--- src/rtl/framebuffer_dram_arbiter_if.sv ---
// framebuffer_dram_arbiter_if: requester-side and memory-controller-side signals of framebuffer_dram_arbiter
interface framebuffer_dram_arbiter_if #(
  parameter int ADDR_W = 27,
  parameter int DATA_W = 128,
  parameter int MAX_OUTSTANDING = 4
);
  logic rd_req_valid;
  logic [ADDR_W-1:0] rd_req_addr;
  logic rd_urgent;
  logic rd_req_ready;
  logic wr_req_valid;
  logic [ADDR_W-1:0] wr_req_addr;
  logic wr_req_ready;
  logic [DATA_W-1:0] wr_data;
  logic wr_data_valid;
  logic wr_data_last;
  logic wr_data_ready;
  logic mem_cmd_valid;
  logic mem_cmd_write;
  logic [ADDR_W-1:0] mem_cmd_addr;
  logic mem_cmd_ready;
  logic [DATA_W-1:0] mem_wdata;
  logic mem_wdata_valid;
  logic mem_wdata_last;
  logic mem_wdata_ready;
  logic mem_rdata_valid;
  logic mem_rdata_last;
  logic [$clog2(MAX_OUTSTANDING+1)-1:0] rd_outstanding;
  logic err_wlast;
  modport slave (
    input rd_req_valid, rd_req_addr, rd_urgent, wr_req_valid, wr_req_addr, wr_data, wr_data_valid,
          wr_data_last, mem_cmd_ready, mem_wdata_ready, mem_rdata_valid, mem_rdata_last,
    output rd_req_ready, wr_req_ready, wr_data_ready, mem_cmd_valid, mem_cmd_write, mem_cmd_addr,
           mem_wdata, mem_wdata_valid, mem_wdata_last, rd_outstanding, err_wlast
  );
  modport master (
    output rd_req_valid, rd_req_addr, rd_urgent, wr_req_valid, wr_req_addr, wr_data, wr_data_valid,
           wr_data_last, mem_cmd_ready, mem_wdata_ready, mem_rdata_valid, mem_rdata_last,
    input rd_req_ready, wr_req_ready, wr_data_ready, mem_cmd_valid, mem_cmd_write, mem_cmd_addr,
          mem_wdata, mem_wdata_valid, mem_wdata_last, rd_outstanding, err_wlast
  );
endinterface

--- src/rtl/framebuffer_dram_arbiter.sv ---
// framebuffer_dram_arbiter: shares one DRAM burst port between display reads and write-back writes.
// Define FB_ARB_PERF_EN to add saturating perf counters (perf_rd_bursts, perf_wr_bursts, perf_urgent_wait).
module framebuffer_dram_arbiter #(
  parameter int ADDR_W = 27,
  parameter int DATA_W = 128,
  parameter int BURST_LEN = 8,
  parameter int MAX_OUTSTANDING = 4,
  parameter int STARVE_LIMIT = 4
) (
  input logic clk,
  input logic rst_n,
  framebuffer_dram_arbiter_if.slave bus
`ifdef FB_ARB_PERF_EN
  ,
  output logic [31:0] perf_rd_bursts,
  output logic [31:0] perf_wr_bursts,
  output logic [31:0] perf_urgent_wait
`endif
);
  typedef enum logic [1:0] {IDLE, CMD, WDATA} state_t;
  localparam int OW = $clog2(MAX_OUTSTANDING+1);
  localparam int BW = $clog2(BURST_LEN);
  localparam int SW = $clog2(STARVE_LIMIT+1);
  localparam logic [OW-1:0] MAX_OUT = OW'(MAX_OUTSTANDING);
  localparam logic [BW-1:0] LAST_BEAT = BW'(BURST_LEN-1);
  localparam logic [SW-1:0] STARVE_MAX = SW'(STARVE_LIMIT);
  state_t state, next_state;
  logic [ADDR_W-1:0] cmd_addr;
  logic cmd_write;
  logic [SW-1:0] starve_cnt;
  logic [BW-1:0] beat_cnt;
  logic [OW-1:0] outstanding;
  logic err;
  logic idle, credit, grant_rd, grant_wr, cmd_hs, beat_hs, last_beat, rd_inc, rd_dec;
  // rst_n gates arbitration so no ready pulses escape while reset is held
  always_comb begin
    idle = rst_n && state == IDLE;
    credit = outstanding < MAX_OUT;
    grant_rd = idle && bus.rd_req_valid && credit &&
               (bus.rd_urgent || !(bus.wr_req_valid && starve_cnt >= STARVE_MAX));
    grant_wr = idle && bus.wr_req_valid && !grant_rd;
    cmd_hs = state == CMD && bus.mem_cmd_ready;
    beat_hs = state == WDATA && bus.wr_data_valid && bus.mem_wdata_ready;
    last_beat = state == WDATA && beat_cnt == LAST_BEAT;
    rd_inc = cmd_hs && !cmd_write;
    rd_dec = bus.mem_rdata_valid && bus.mem_rdata_last && outstanding != '0;
    next_state = (grant_rd || grant_wr) ? CMD :
                 cmd_hs ? (cmd_write ? WDATA : IDLE) :
                 (beat_hs && last_beat) ? IDLE : state;
    bus.rd_req_ready = grant_rd;
    bus.wr_req_ready = grant_wr;
    bus.mem_cmd_valid = state == CMD;
    bus.mem_cmd_write = cmd_write;
    bus.mem_cmd_addr = cmd_addr;
    bus.mem_wdata = state == WDATA ? bus.wr_data : {DATA_W{1'b0}};
    bus.mem_wdata_valid = state == WDATA && bus.wr_data_valid;
    bus.wr_data_ready = state == WDATA && bus.mem_wdata_ready;
    bus.mem_wdata_last = last_beat;
    bus.rd_outstanding = outstanding;
    bus.err_wlast = err;
  end
  always_ff @(posedge clk or negedge rst_n) begin
    if (!rst_n) begin
      state <= IDLE;
      cmd_addr <= '0;
      cmd_write <= 1'b0;
      starve_cnt <= '0;
      beat_cnt <= '0;
      outstanding <= '0;
      err <= 1'b0;
    end else begin
      state <= next_state;
      if (grant_rd || grant_wr) begin
        cmd_addr <= grant_rd ? bus.rd_req_addr : bus.wr_req_addr;
        cmd_write <= grant_wr;
      end
      if (grant_wr) starve_cnt <= '0;
      else if (grant_rd && bus.wr_req_valid && starve_cnt < STARVE_MAX) starve_cnt <= starve_cnt + SW'(1);
      if (cmd_hs) beat_cnt <= '0;
      else if (beat_hs) beat_cnt <= beat_cnt + BW'(1);
      if (rd_inc != rd_dec) outstanding <= rd_inc ? outstanding + OW'(1) : outstanding - OW'(1);
      if (beat_hs && bus.wr_data_last != last_beat) err <= 1'b1;
    end
  end
`ifdef FB_ARB_PERF_EN
  always_ff @(posedge clk or negedge rst_n) begin
    if (!rst_n) begin
      perf_rd_bursts <= '0;
      perf_wr_bursts <= '0;
      perf_urgent_wait <= '0;
    end else begin
      if (rd_inc && perf_rd_bursts != '1) perf_rd_bursts <= perf_rd_bursts + 32'd1;
      if (cmd_hs && cmd_write && perf_wr_bursts != '1) perf_wr_bursts <= perf_wr_bursts + 32'd1;
      if (bus.rd_urgent && bus.rd_req_valid && !grant_rd && perf_urgent_wait != '1)
        perf_urgent_wait <= perf_urgent_wait + 32'd1;
    end
  end
`endif
endmodule

--- src/flat_wrapper.sv ---
// flat-port wrapper written by rule: the top's interface ports become plain ports
module framebuffer_dram_arbiter_flat 
#(
  parameter int ADDR_W = 27,
  parameter int DATA_W = 128,
  parameter int BURST_LEN = 8,
  parameter int MAX_OUTSTANDING = 4,
  parameter int STARVE_LIMIT = 4
)
  (clk, rst_n, bus_rd_req_valid, bus_rd_req_addr, bus_rd_urgent, bus_wr_req_valid, bus_wr_req_addr, bus_wr_data, bus_wr_data_valid, bus_wr_data_last, bus_mem_cmd_ready, bus_mem_wdata_ready, bus_mem_rdata_valid, bus_mem_rdata_last, bus_rd_req_ready, bus_wr_req_ready, bus_wr_data_ready, bus_mem_cmd_valid, bus_mem_cmd_write, bus_mem_cmd_addr, bus_mem_wdata, bus_mem_wdata_valid, bus_mem_wdata_last, bus_rd_outstanding, bus_err_wlast);
  framebuffer_dram_arbiter_if #(.ADDR_W(ADDR_W), .DATA_W(DATA_W), .MAX_OUTSTANDING(MAX_OUTSTANDING)) bus_i ();
  input logic clk;
  input logic rst_n;
  input wire logic [$bits(bus_i.rd_req_valid)-1:0] bus_rd_req_valid;
  input wire logic [$bits(bus_i.rd_req_addr)-1:0] bus_rd_req_addr;
  input wire logic [$bits(bus_i.rd_urgent)-1:0] bus_rd_urgent;
  input wire logic [$bits(bus_i.wr_req_valid)-1:0] bus_wr_req_valid;
  input wire logic [$bits(bus_i.wr_req_addr)-1:0] bus_wr_req_addr;
  input wire logic [$bits(bus_i.wr_data)-1:0] bus_wr_data;
  input wire logic [$bits(bus_i.wr_data_valid)-1:0] bus_wr_data_valid;
  input wire logic [$bits(bus_i.wr_data_last)-1:0] bus_wr_data_last;
  input wire logic [$bits(bus_i.mem_cmd_ready)-1:0] bus_mem_cmd_ready;
  input wire logic [$bits(bus_i.mem_wdata_ready)-1:0] bus_mem_wdata_ready;
  input wire logic [$bits(bus_i.mem_rdata_valid)-1:0] bus_mem_rdata_valid;
  input wire logic [$bits(bus_i.mem_rdata_last)-1:0] bus_mem_rdata_last;
  output wire logic [$bits(bus_i.rd_req_ready)-1:0] bus_rd_req_ready;
  output wire logic [$bits(bus_i.wr_req_ready)-1:0] bus_wr_req_ready;
  output wire logic [$bits(bus_i.wr_data_ready)-1:0] bus_wr_data_ready;
  output wire logic [$bits(bus_i.mem_cmd_valid)-1:0] bus_mem_cmd_valid;
  output wire logic [$bits(bus_i.mem_cmd_write)-1:0] bus_mem_cmd_write;
  output wire logic [$bits(bus_i.mem_cmd_addr)-1:0] bus_mem_cmd_addr;
  output wire logic [$bits(bus_i.mem_wdata)-1:0] bus_mem_wdata;
  output wire logic [$bits(bus_i.mem_wdata_valid)-1:0] bus_mem_wdata_valid;
  output wire logic [$bits(bus_i.mem_wdata_last)-1:0] bus_mem_wdata_last;
  output wire logic [$bits(bus_i.rd_outstanding)-1:0] bus_rd_outstanding;
  output wire logic [$bits(bus_i.err_wlast)-1:0] bus_err_wlast;
  assign bus_i.rd_req_valid = bus_rd_req_valid;
  assign bus_i.rd_req_addr = bus_rd_req_addr;
  assign bus_i.rd_urgent = bus_rd_urgent;
  assign bus_i.wr_req_valid = bus_wr_req_valid;
  assign bus_i.wr_req_addr = bus_wr_req_addr;
  assign bus_i.wr_data = bus_wr_data;
  assign bus_i.wr_data_valid = bus_wr_data_valid;
  assign bus_i.wr_data_last = bus_wr_data_last;
  assign bus_i.mem_cmd_ready = bus_mem_cmd_ready;
  assign bus_i.mem_wdata_ready = bus_mem_wdata_ready;
  assign bus_i.mem_rdata_valid = bus_mem_rdata_valid;
  assign bus_i.mem_rdata_last = bus_mem_rdata_last;
  assign bus_rd_req_ready = bus_i.rd_req_ready;
  assign bus_wr_req_ready = bus_i.wr_req_ready;
  assign bus_wr_data_ready = bus_i.wr_data_ready;
  assign bus_mem_cmd_valid = bus_i.mem_cmd_valid;
  assign bus_mem_cmd_write = bus_i.mem_cmd_write;
  assign bus_mem_cmd_addr = bus_i.mem_cmd_addr;
  assign bus_mem_wdata = bus_i.mem_wdata;
  assign bus_mem_wdata_valid = bus_i.mem_wdata_valid;
  assign bus_mem_wdata_last = bus_i.mem_wdata_last;
  assign bus_rd_outstanding = bus_i.rd_outstanding;
  assign bus_err_wlast = bus_i.err_wlast;
  framebuffer_dram_arbiter #(.ADDR_W(ADDR_W), .DATA_W(DATA_W), .BURST_LEN(BURST_LEN), .MAX_OUTSTANDING(MAX_OUTSTANDING), .STARVE_LIMIT(STARVE_LIMIT)) u_core (.clk(clk), .rst_n(rst_n), .bus(bus_i));
endmodule
--- config.mk ---
export PLATFORM = ihp-sg13g2
export DESIGN_NAME = framebuffer_dram_arbiter_flat
export DESIGN_NICKNAME = d
export VERILOG_FILES = /design/src/rtl/framebuffer_dram_arbiter_if.sv /design/src/rtl/framebuffer_dram_arbiter.sv /design/src/flat_wrapper.sv
export SDC_FILE = /design/constraint.sdc
export NUM_CORES = 1
export LEC_CHECK = 0
export BUFFER_PORTS_ARGS = -buffer_cell sg13g2_buf_2
export CAP_MARGIN = 10
export CELL_PAD_IN_SITES_DETAIL_PLACEMENT = 1
export CELL_PAD_IN_SITES_GLOBAL_PLACEMENT = 2
export CORE_ASPECT_RATIO = 0.7
export CORE_MARGIN = 20
export CORE_UTILIZATION = 16
export DETAILED_ROUTE_END_ITERATION = 12
export PLACE_DENSITY = 0.83
export SYNTH_ARGS = -nofsm -noshare
export SYNTH_HDL_FRONTEND = slang
export SYNTH_SLANG_ARGS = --single-unit
--- constraint.sdc ---
create_clock -name clk -period 0.9 [get_ports clk]
set_input_delay 0.09 -clock clk [delete_from_list [all_inputs] [get_ports clk]]
set_output_delay 0.09 -clock clk [all_outputs]
set_load 0.02 [all_outputs]
* Word level (Yosys, flattened, before mapping)
Cells that the tools add are included.
Word-level totals: bits in registers 40, bits of input ports 193, word-level logic and storage cells 59
Cells by class: add/sub/neg operators 4, $lt $le $gt $ge 3, equal/unequal tests 5, muxes and demuxes 11, reduce and logical (&&, ||, !) cells 29
Operators by type and width (number):
- $mux 128 | 1
- $mux 27 | 1
- $logic_and 1x1->1 | 19
- $mux 3 | 5
- $add 3x1->3 const B | 3
- $mux 2 | 4
- $lt 3x3->1 const B | 2
- $reduce_bool 3->1 | 2
- $reduce_bool 2->1 | 2
- $eq 3x3->1 const B | 1
- $ge 3x3->1 const B | 1
- $logic_not 1->1 | 3
- $sub 3x1->3 const B | 1
- $eq 2x1->1 const B | 1
- $eq 2x2->1 const B | 1
- $logic_not 2->1 | 1
- $logic_or 1x1->1 | 2
- $ne 1x1->1 | 2

* Depth between registers and ports, before layout
Gate-level depths: netlist of run 1.
depth after elaboration 9, depth in mapped cells 6

* Worst setup path before layout of run 1
No wires, ideal clock.
path kind register to register, from reg u_core.outstanding[2], in the netlist u_core.bus.rd_outstanding[2], to reg u_core.cmd_addr[10], in the netlist u_core.bus.mem_cmd_addr[10], arrival time 0.801 ns, setup slack -0.039 ns, stages on the path, launching flop included 7, path buffers 2, period minus slack after synthesis 0.939 ns, cells stage by stage dfrbpq_1 -> nor2b_2 -> o21ai_1 -> and2_2 -> buf_8 -> buf_8 -> a221oi_1
On the way: word-level cells in the longest chain between the ends 6, elaborated cells on any way between the ends 7
RTL lines:
- start, declared | RTL line framebuffer_dram_arbiter.sv:32 | logic [OW-1:0] outstanding;
- start signal, assigned | RTL line framebuffer_dram_arbiter.sv:81 | if (rd_inc != rd_dec) outstanding <= rd_inc ? outstanding + OW'(1) : outstanding - OW'(1);
- $lt 3x3->1 * | RTL line framebuffer_dram_arbiter.sv:38 | credit = outstanding < MAX_OUT;
- $logic_and 1x1->1 * (2 in series) | RTL line framebuffer_dram_arbiter.sv:39 | grant_rd = idle && bus.rd_req_valid && credit &&
- $logic_not 1->1 | RTL line framebuffer_dram_arbiter.sv:41 | grant_wr = idle && bus.wr_req_valid && !grant_rd;
- $logic_and 1x1->1 | RTL line framebuffer_dram_arbiter.sv:41
- $logic_or 1x1->1 | RTL line framebuffer_dram_arbiter.sv:73 | if (grant_rd || grant_wr) begin
- end signal, assigned | RTL line framebuffer_dram_arbiter.sv:74 | cmd_addr <= grant_rd ? bus.rd_req_addr : bus.wr_req_addr;
- end, declared | RTL line framebuffer_dram_arbiter.sv:28 | logic [ADDR_W-1:0] cmd_addr;
Mark *: on every way between the ends. The rest lies on a longest branch, timed or not. A chain may end at the register's enable or synchronous reset.

* Final worst setup path of run 1
from reg u_core.state[1], to out bus_mem_wdata[73]
On the way: word-level cells in the longest chain between the ends 2
RTL lines:
- start, declared | RTL line framebuffer_dram_arbiter.sv:27 | state_t state, next_state;
- start signal, assigned | RTL line framebuffer_dram_arbiter.sv:72 | state <= next_state;
- $eq 2x2->1 | RTL line framebuffer_dram_arbiter.sv:55 | bus.mem_wdata = state == WDATA ? bus.wr_data : {DATA_W{1'b0}};
- $mux 128 | RTL line framebuffer_dram_arbiter.sv:55
- end, declared | RTL line flat_wrapper.sv:32 | output wire logic [$bits(bus_i.mem_wdata)-1:0] bus_mem_wdata;
Every way passes these cells.

==> impl_metrics.xml, run 1 <==
<?xml version="1.0" encoding="UTF-8"?>
<metrics>
  <group name="status">
    <metric name="status" unit="">finished, violations left</metric>
    <metric name="failed_checks" unit="">negative setup slack</metric>
  </group>
  <group name="detailed_routing">
    <metric name="wirelength_metal2" unit="mm">16.42</metric>
    <metric name="ant_nets" unit="">0</metric>
    <metric name="metal4RoutedLength" unit="um">265</metric>
    <metric name="route.vias.total" unit="">3960</metric>
    <metric name="routed_wire_length" unit="mm">28.53</metric>
    <metric name="avgViaCountPerCell" unit="">4.901</metric>
    <metric name="first_iter_violations" unit="">166</metric>
    <metric name="metal3_length" unit="mm">11.84</metric>
    <metric name="post-route-drc-count" unit="">0</metric>
    <metric name="dr_pass1_iterations" unit="">4</metric>
    <metric name="routedWlPerCell" unit="um">35.31</metric>
  </group>
  <group name="floorplanning">
    <metric name="core_area" unit="um^2">30130</metric>
    <metric name="tap_cells" unit="">0</metric>
    <metric name="die_h" unit="um">187.0</metric>
    <metric name="fp.dieArea" unit="um^2">46760</metric>
    <metric name="placement_row_count" unit="">38</metric>
    <metric name="pin_count" unit="">359</metric>
    <metric name="floorplan.initialDensity" unit="%">16.40</metric>
    <metric name="dieWidth" unit="um">250.0</metric>
  </group>
  <group name="run">
    <metric name="max_cap_viol_count" unit="">0</metric>
  </group>
  <group name="critical_path">
    <metric name="setup.worst_path.start_class" unit="">flop</metric>
    <metric name="timing.critical_path.arrival" unit="ps">1020</metric>
    <metric name="crit_required" unit="ps">810</metric>
    <metric name="timing.setup.critical_path_class" unit="">reg2out</metric>
    <metric name="critPathCaptureType" unit="">output pin</metric>
    <metric name="timing.critical_path.fanout_max" unit="">8</metric>
  </group>
  <group name="cells_and_area">
    <metric name="final_nets" unit="">996</metric>
    <metric name="layout.core_utilization" unit="%">40.29</metric>
    <metric name="final_cell_mix" unit="">sg13g2_buf_2 (236), sg13g2_buf_8 (162), sg13g2_and2_1 (100)</metric>
    <metric name="num_antenna_cells" unit="">0</metric>
    <metric name="num-fill-cells" unit="">2097</metric>
    <metric name="sequential_area" unit="um^2">1965</metric>
    <metric name="final_layout_size_suffix_gt1_share" unit="%">58.79</metric>
    <metric name="mostFrequentLayoutCell" unit="">sg13g2_buf_2</metric>
    <metric name="layout-area-overhead-vs-synth" unit="%">145.7</metric>
    <metric name="multiInputGateArea" unit="um^2">2471</metric>
  </group>
  <group name="cts">
    <metric name="cts.root.buffer_cell" unit="">sg13g2_buf_8</metric>
    <metric name="clock_latency" unit="ps">170</metric>
    <metric name="worst_setup_hold_path_clk_slew" unit="ps">30</metric>
    <metric name="cts_hold_buffers" unit="">0</metric>
    <metric name="tritoncts_clock_tree" unit="">done</metric>
    <metric name="cts_sinks" unit="">40</metric>
    <metric name="cts_max_level" unit="">3</metric>
    <metric name="deepest_clock_path_buffer_count" unit="">2</metric>
    <metric name="number_of_buffers_inserted_during_clock_tree_synthesis" unit="">9</metric>
  </group>
  <group name="timing">
    <metric name="grt_setup_unrepaired" unit="">yes</metric>
    <metric name="setup_slack" unit="ps">-208.1</metric>
    <metric name="final_report_hold_violation_count" unit="">0</metric>
    <metric name="tightest_slew" unit="ps">238.7</metric>
    <metric name="fin_tns_setup" unit="ps">-28190</metric>
    <metric name="timing_max_transition_violations_final" unit="">0</metric>
    <metric name="timing.slew.headroom" unit="%">90.48</metric>
    <metric name="drv_fanout" unit="">0</metric>
    <metric name="layout_min_cycle_time" unit="ps">1108</metric>
    <metric name="achievable-frequency" unit="MHz">902.4</metric>
    <metric name="setup_viol_count_final" unit="">167</metric>
    <metric name="finalClockSkew" unit="ps">3.199</metric>
    <metric name="layout_worst_path_cycle_share" unit="%">123.1</metric>
  </group>
  <group name="power_and_ir_drop">
    <metric name="largest_vdd_supply_drop" unit="uV">13160</metric>
    <metric name="power_per_cell_area" unit="nW/um^2">1377</metric>
    <metric name="power.static_leakage" unit="nW">1222</metric>
    <metric name="power" unit="mW">16.71</metric>
  </group>
  <group name="global_route">
    <metric name="wire_length_of_the_first_global_routing_pass" unit="mm">38.33</metric>
    <metric name="via_count_of_the_first_global_routing_pass" unit="">4442</metric>
    <metric name="grt_max_degree" unit="">9</metric>
    <metric name="track_usage" unit="%">7.650</metric>
    <metric name="global_route.overflow_total" unit="">0</metric>
    <metric name="grt_antenna_before_repair" unit="">0</metric>
  </group>
  <group name="synthesis">
    <metric name="ys_top_cells_by_area" unit="">sg13g2_dfrbpq_1 (40%), sg13g2_and2_1 (25%), sg13g2_a221oi_1 (7.9%)</metric>
    <metric name="syn_nets" unit="">562</metric>
    <metric name="yosys_warnings" unit="">1</metric>
    <metric name="seq_area_frac_synth" unit="%">39.66</metric>
    <metric name="yosysUniqueCellTypes" unit="">26</metric>
    <metric name="yosys.area.top_type_share" unit="%">39.66</metric>
    <metric name="synth_top_cell_by_area" unit="">sg13g2_dfrbpq_1</metric>
    <metric name="syn_area_per_cell" unit="um^2">13.39</metric>
    <metric name="mapped_cells" unit="">369</metric>
    <metric name="synth_area" unit="um^2">4941</metric>
    <metric name="synth_seq_cells" unit="">40</metric>
  </group>
  <group name="place">
    <metric name="dpl_worst_slack" unit="ps">-166.4</metric>
    <metric name="place.detailed.hpwl" unit="mm">22.01</metric>
    <metric name="gp_congestion" unit="">0.6637</metric>
    <metric name="port_buffers" unit="">358</metric>
  </group>
  <group name="hold_path">
    <metric name="hp-class" unit="">in2reg</metric>
  </group>
</metrics>
## report_power, final
part / total [mW] / switching (mW) / internal, mW
registers: 3.71 / 0.270 / 3.44
clock network: 1.35 / 0.524 / 0.822
logic: 11.7 / 4.56 / 7.11
## per-layer routing
metal,share of wire (%),track usage (%)
Metal5,0,0
Metal3,42,11.95
Metal4,0.93,0
Metal2,58,19.56
## stage by stage
stage,area (um^2),cells,hold slack (ps)
floorplan,4942,369,187.0
global placement,8638,774,267.8
detailed placement,8638,774,269.9
CTS,11710,805,71.47
global route,12140,808,77.26
finish,12140,808,88.93
## sequential cells by signal (all words and copies together) (netlist names)
register and cells:
u_core.bus.rd_outstanding 3, u_core.state 2, u_core.starve_cnt 3, u_core.bus.mem_cmd_addr 27
u_core.beat_cnt 3, u_core.bus.err_wlast 1, u_core.bus.mem_cmd_write 1
## cell families (layout without fill, tap and decap cells)
group,after synthesis,after routing,synth area share [%]
xor gates and xnor gates,5,5,1.469
and+or+nand+nor,196,196,35.73
buffers and inverters,84,523,12.01
DFF,40,40,39.66
AOI/OAI and AO/OA,44,44,11.13
## what timing repair did
| item | 4_1_cts | 5_1_grt |
|---|---|---|
| setup buffers | 15 | 7 |
| pin swaps | 136 | 18 |
| resized for setup | 217 | 63 |
| endpoints found under the setup margin | 168 | 173 |
| gates cloned | 0 | 0 |
## critical path, stage by stage, from the launching register on
cell	delay [ps]
sg13g2_dfrbpq_2	180
sg13g2_buf_1	60
sg13g2_nor2b_2	110
sg13g2_buf_8	110
sg13g2_buf_16	100
sg13g2_buf_16	70
sg13g2_and2_1	110
sg13g2_buf_8	100
## final timing paths
check | from | end | slack (ps) | depth (start not counted)
setup reg to reg | u_core.state[1] | u_core.bus.mem_cmd_addr[16] | -210 | 9
hold / removal | bus_wr_req_addr[15] | u_core.bus.mem_cmd_addr[15] | 90 | 3
setup / recovery | u_core.state[1] | bus_mem_wdata[73] | -210 | 7
min in group asynchronous | rst_n | u_core.starve_cnt[1] | 230 | 2
hold reg to reg | u_core.bus.err_wlast | u_core.bus.err_wlast | 290 | 2
max in group asynchronous | rst_n | u_core.bus.mem_cmd_addr[8] | 300 | 3
## area by class of cell
cell class / count / share of cell area [%]
timing repair buffer: 447 / 58.55
inverter: 60 / 2.735
sequential: 40 / 16.19
multi-input combinational: 245 / 20.36
clock buffer: 16 / 2.167
## synth_stat cells, drive strengths merged
cell,count
nor2b,4
nor2,31
and2,137
nand3,4
and3,5
a21oi,5
a221oi,27
nand3b,3
dfrbpq,40
inv,60
nand2b,1
xnor2,5
and4,1
nand2,5
nand4,3
nor3,2
buf,24
a21o,1
o21ai,11
Note: power is estimated with default switching activity, not from simulation.
==> run 2, diff against run 1 <==
--- a/config.mk
+++ b/config.mk
@@ -5,15 +5,16 @@
 export SDC_FILE = /design/constraint.sdc
 export NUM_CORES = 1
 export LEC_CHECK = 0
-export BUFFER_PORTS_ARGS = -buffer_cell sg13g2_buf_2
+export ABC_CLOCK_PERIOD_IN_PS = 900
 export CAP_MARGIN = 10
 export CELL_PAD_IN_SITES_DETAIL_PLACEMENT = 1
 export CELL_PAD_IN_SITES_GLOBAL_PLACEMENT = 2
 export CORE_ASPECT_RATIO = 0.7
 export CORE_MARGIN = 20
-export CORE_UTILIZATION = 16
+export CORE_UTILIZATION = 28
 export DETAILED_ROUTE_END_ITERATION = 12
-export PLACE_DENSITY = 0.83
+export DONT_BUFFER_PORTS = 1
+export PLACE_DENSITY_LB_ADDON = 0.1
 export SYNTH_ARGS = -nofsm -noshare
 export SYNTH_HDL_FRONTEND = slang
 export SYNTH_SLANG_ARGS = --single-unit
==> impl_metrics.xml, run 2 (synthesized netlist as in run 1, its figures left out) <==
<?xml version="1.0" encoding="UTF-8"?>
<metrics>
  <group name="timing">
    <metric name="timing.slew.headroom" unit="%">91.92</metric>
    <metric name="final_report_hold_violation_count" unit="">0</metric>
    <metric name="drv_fanout" unit="">0</metric>
    <metric name="layout_min_cycle_time" unit="ps">1258</metric>
    <metric name="achievable-frequency" unit="MHz">794.7</metric>
    <metric name="setup_slack" unit="ps">-358.4</metric>
    <metric name="layout_worst_path_cycle_share" unit="%">139.8</metric>
    <metric name="timing_max_transition_violations_final" unit="">0</metric>
    <metric name="fin_tns_setup" unit="ps">-37380</metric>
    <metric name="tightest_slew" unit="ps">202.7</metric>
    <metric name="finalClockSkew" unit="ps">4.432</metric>
    <metric name="setup_viol_count_final" unit="">174</metric>
    <metric name="grt_setup_unrepaired" unit="">yes</metric>
  </group>
  <group name="detailed_routing">
    <metric name="ant_nets" unit="">0</metric>
    <metric name="first_iter_violations" unit="">136</metric>
    <metric name="metal3_length" unit="mm">10.64</metric>
    <metric name="route.vias.total" unit="">2787</metric>
    <metric name="routed_wire_length" unit="mm">21.70</metric>
    <metric name="routedWlPerCell" unit="um">47.58</metric>
    <metric name="metal4RoutedLength" unit="um">439</metric>
    <metric name="dr_pass1_iterations" unit="">4</metric>
    <metric name="top_layer_used" unit="">Metal4</metric>
    <metric name="wirelength_metal2" unit="mm">10.61</metric>
    <metric name="avgViaCountPerCell" unit="">6.112</metric>
    <metric name="post-route-drc-count" unit="">0</metric>
  </group>
  <group name="cells_and_area">
    <metric name="layout-area-overhead-vs-synth" unit="%">49.17</metric>
    <metric name="sequential_area" unit="um^2">1965</metric>
    <metric name="final_nets" unit="">644</metric>
    <metric name="final_layout_size_suffix_gt1_share" unit="%">52.41</metric>
    <metric name="flip_flop_count_of_the_largest_register_after_layout" unit="">27</metric>
    <metric name="final_cells" unit="">456</metric>
    <metric name="multiInputGateArea" unit="um^2">2723</metric>
    <metric name="num-fill-cells" unit="">1136</metric>
    <metric name="num_antenna_cells" unit="">0</metric>
    <metric name="mostFrequentLayoutCell" unit="">sg13g2_and2_2</metric>
    <metric name="final_cell_mix" unit="">sg13g2_and2_2 (129), sg13g2_inv_1 (59), sg13g2_buf_1 (38)</metric>
  </group>
  <group name="critical_path">
    <metric name="critPathCaptureType" unit="">output pin</metric>
    <metric name="cp_cell_sequence" unit="">nor2b_2, buf_8, buf_16, buf_16, buf_16, buf_16, buf_1, buf_16, and2_2</metric>
    <metric name="timing.critical_path.arrival" unit="ps">1170</metric>
    <metric name="crit_required" unit="ps">810</metric>
    <metric name="setup.worst_path.start_class" unit="">flop</metric>
    <metric name="critPathMostFrequentCell" unit="">sg13g2_buf_16</metric>
    <metric name="critical_path.max_stage_delay" unit="ps">190</metric>
    <metric name="timing.critical_path.fanout_max" unit="">7</metric>
    <metric name="timing.setup.critical_path_class" unit="">reg2out</metric>
    <metric name="slowest_stage" unit="">sg13g2_dfrbpq_2</metric>
  </group>
  <group name="cts">
    <metric name="clock_latency" unit="ps">170</metric>
    <metric name="tritoncts_clock_tree" unit="">done</metric>
    <metric name="deepest_clock_path_buffer_count" unit="">2</metric>
    <metric name="cts_hold_buffers" unit="">0</metric>
    <metric name="cts_max_level" unit="">3</metric>
    <metric name="number_of_buffers_inserted_during_clock_tree_synthesis" unit="">9</metric>
    <metric name="cts.root.buffer_cell" unit="">sg13g2_buf_8</metric>
    <metric name="cts_sinks" unit="">40</metric>
    <metric name="worst_setup_hold_path_clk_slew" unit="ps">30</metric>
  </group>
  <group name="power_and_ir_drop">
    <metric name="power_per_cell_area" unit="nW/um^2">1713</metric>
    <metric name="power.static_leakage" unit="nW">629.9</metric>
    <metric name="power" unit="mW">12.62</metric>
    <metric name="largest_vdd_supply_drop" unit="uV">10380</metric>
  </group>
  <group name="floorplanning">
    <metric name="floorplan.initialDensity" unit="%">29.47</metric>
    <metric name="dieWidth" unit="um">198.8</metric>
    <metric name="core_area" unit="um^2">16770</metric>
    <metric name="die_h" unit="um">151.1</metric>
    <metric name="tap_cells" unit="">0</metric>
    <metric name="placement_row_count" unit="">28</metric>
    <metric name="pin_count" unit="">359</metric>
    <metric name="fp.dieArea" unit="um^2">30040</metric>
  </group>
  <group name="place">
    <metric name="place_inst" unit="">406</metric>
    <metric name="port_buffers" unit="">0</metric>
    <metric name="place.detailed.hpwl" unit="mm">18.49</metric>
    <metric name="gp_congestion" unit="">0.8081</metric>
  </group>
  <group name="global_route">
    <metric name="grt_antenna_before_repair" unit="">0</metric>
    <metric name="track_usage" unit="%">9.282</metric>
    <metric name="wire_length_of_the_first_global_routing_pass" unit="mm">29.08</metric>
    <metric name="via_count_of_the_first_global_routing_pass" unit="">3135</metric>
    <metric name="global_route.overflow_total" unit="">0</metric>
    <metric name="grt_max_degree" unit="">45</metric>
  </group>
  <group name="status">
    <metric name="failed_checks" unit="">negative setup slack</metric>
    <metric name="status" unit="">finished, violations left</metric>
  </group>
  <group name="run">
    <metric name="max_cap_viol_count" unit="">0</metric>
  </group>
  <group name="hold_path">
    <metric name="hp-class" unit="">in2async</metric>
  </group>
</metrics>
## run 2: per-stage QoR
step	instance area, um^2	utilization [%]	setup slack [ps]	hold slack [ps]
2_1_floorplan	4942	-	0.08071	187.0
3_3_place_gp	5528	32.98	-305.9	203.5
6_report	7370	43.96	-358.4	15.24
5_1_grt	7370	43.96	-422.8	13.00
4_1_cts	6844	40.82	-381.2	18.48
3_5_place_dp	5528	32.98	-410.2	208.2
## run 2: worst max-delay path: cells and delay by family (launching register included)
family	cells	cell delay, ps
buffers and inverters	7	530
DFF	1	190
and+or+nand+nor	2	270
## run 2: repair_timing
item	in CTS	in global routing
pin swaps	134	19
gates resized for setup	200	67
setup buffers	27	13
setup endpoints to repair	173	174
## run 2: area by class of cell
cell class	count	area share [%]
clock buffers	16	3.570
inverters	60	4.505
multi-input cells	245	36.95
flip-flops and latches	40	26.66
repair buffers	95	28.31
## run 2: power breakdown
part / switching (mW) / internal [mW]
logic: 3.13 / 4.00
clock network: 0.509 / 0.822
registers: 0.722 / 3.45
total: 4.36 / 8.27
## run 2: worst paths after layout
path | start | end | slack [ps] | cells after the start
setup / recovery | u_core.state[1] | bus_mem_wdata[110] | -360 | 9
hold / removal | rst_n | u_core.bus.mem_cmd_addr[5] | 20 | 0
setup reg to reg | u_core.state[1] | u_core.bus.mem_cmd_addr[25] | -230 | 8
hold reg to reg | u_core.starve_cnt[1] | u_core.starve_cnt[1] | 290 | 1
max in group asynchronous | rst_n | u_core.bus.mem_cmd_addr[15] | 840 | 0
min in group clk | bus_rd_req_addr[14] | u_core.bus.mem_cmd_addr[14] | 20 | 2
## run 2: routing by layer
layer	GRT usage (%)	vias up
Metal1	-	1363
Metal4	0	0
Metal3	16.22	50
Metal5	0	-
Metal2	21.55	1374
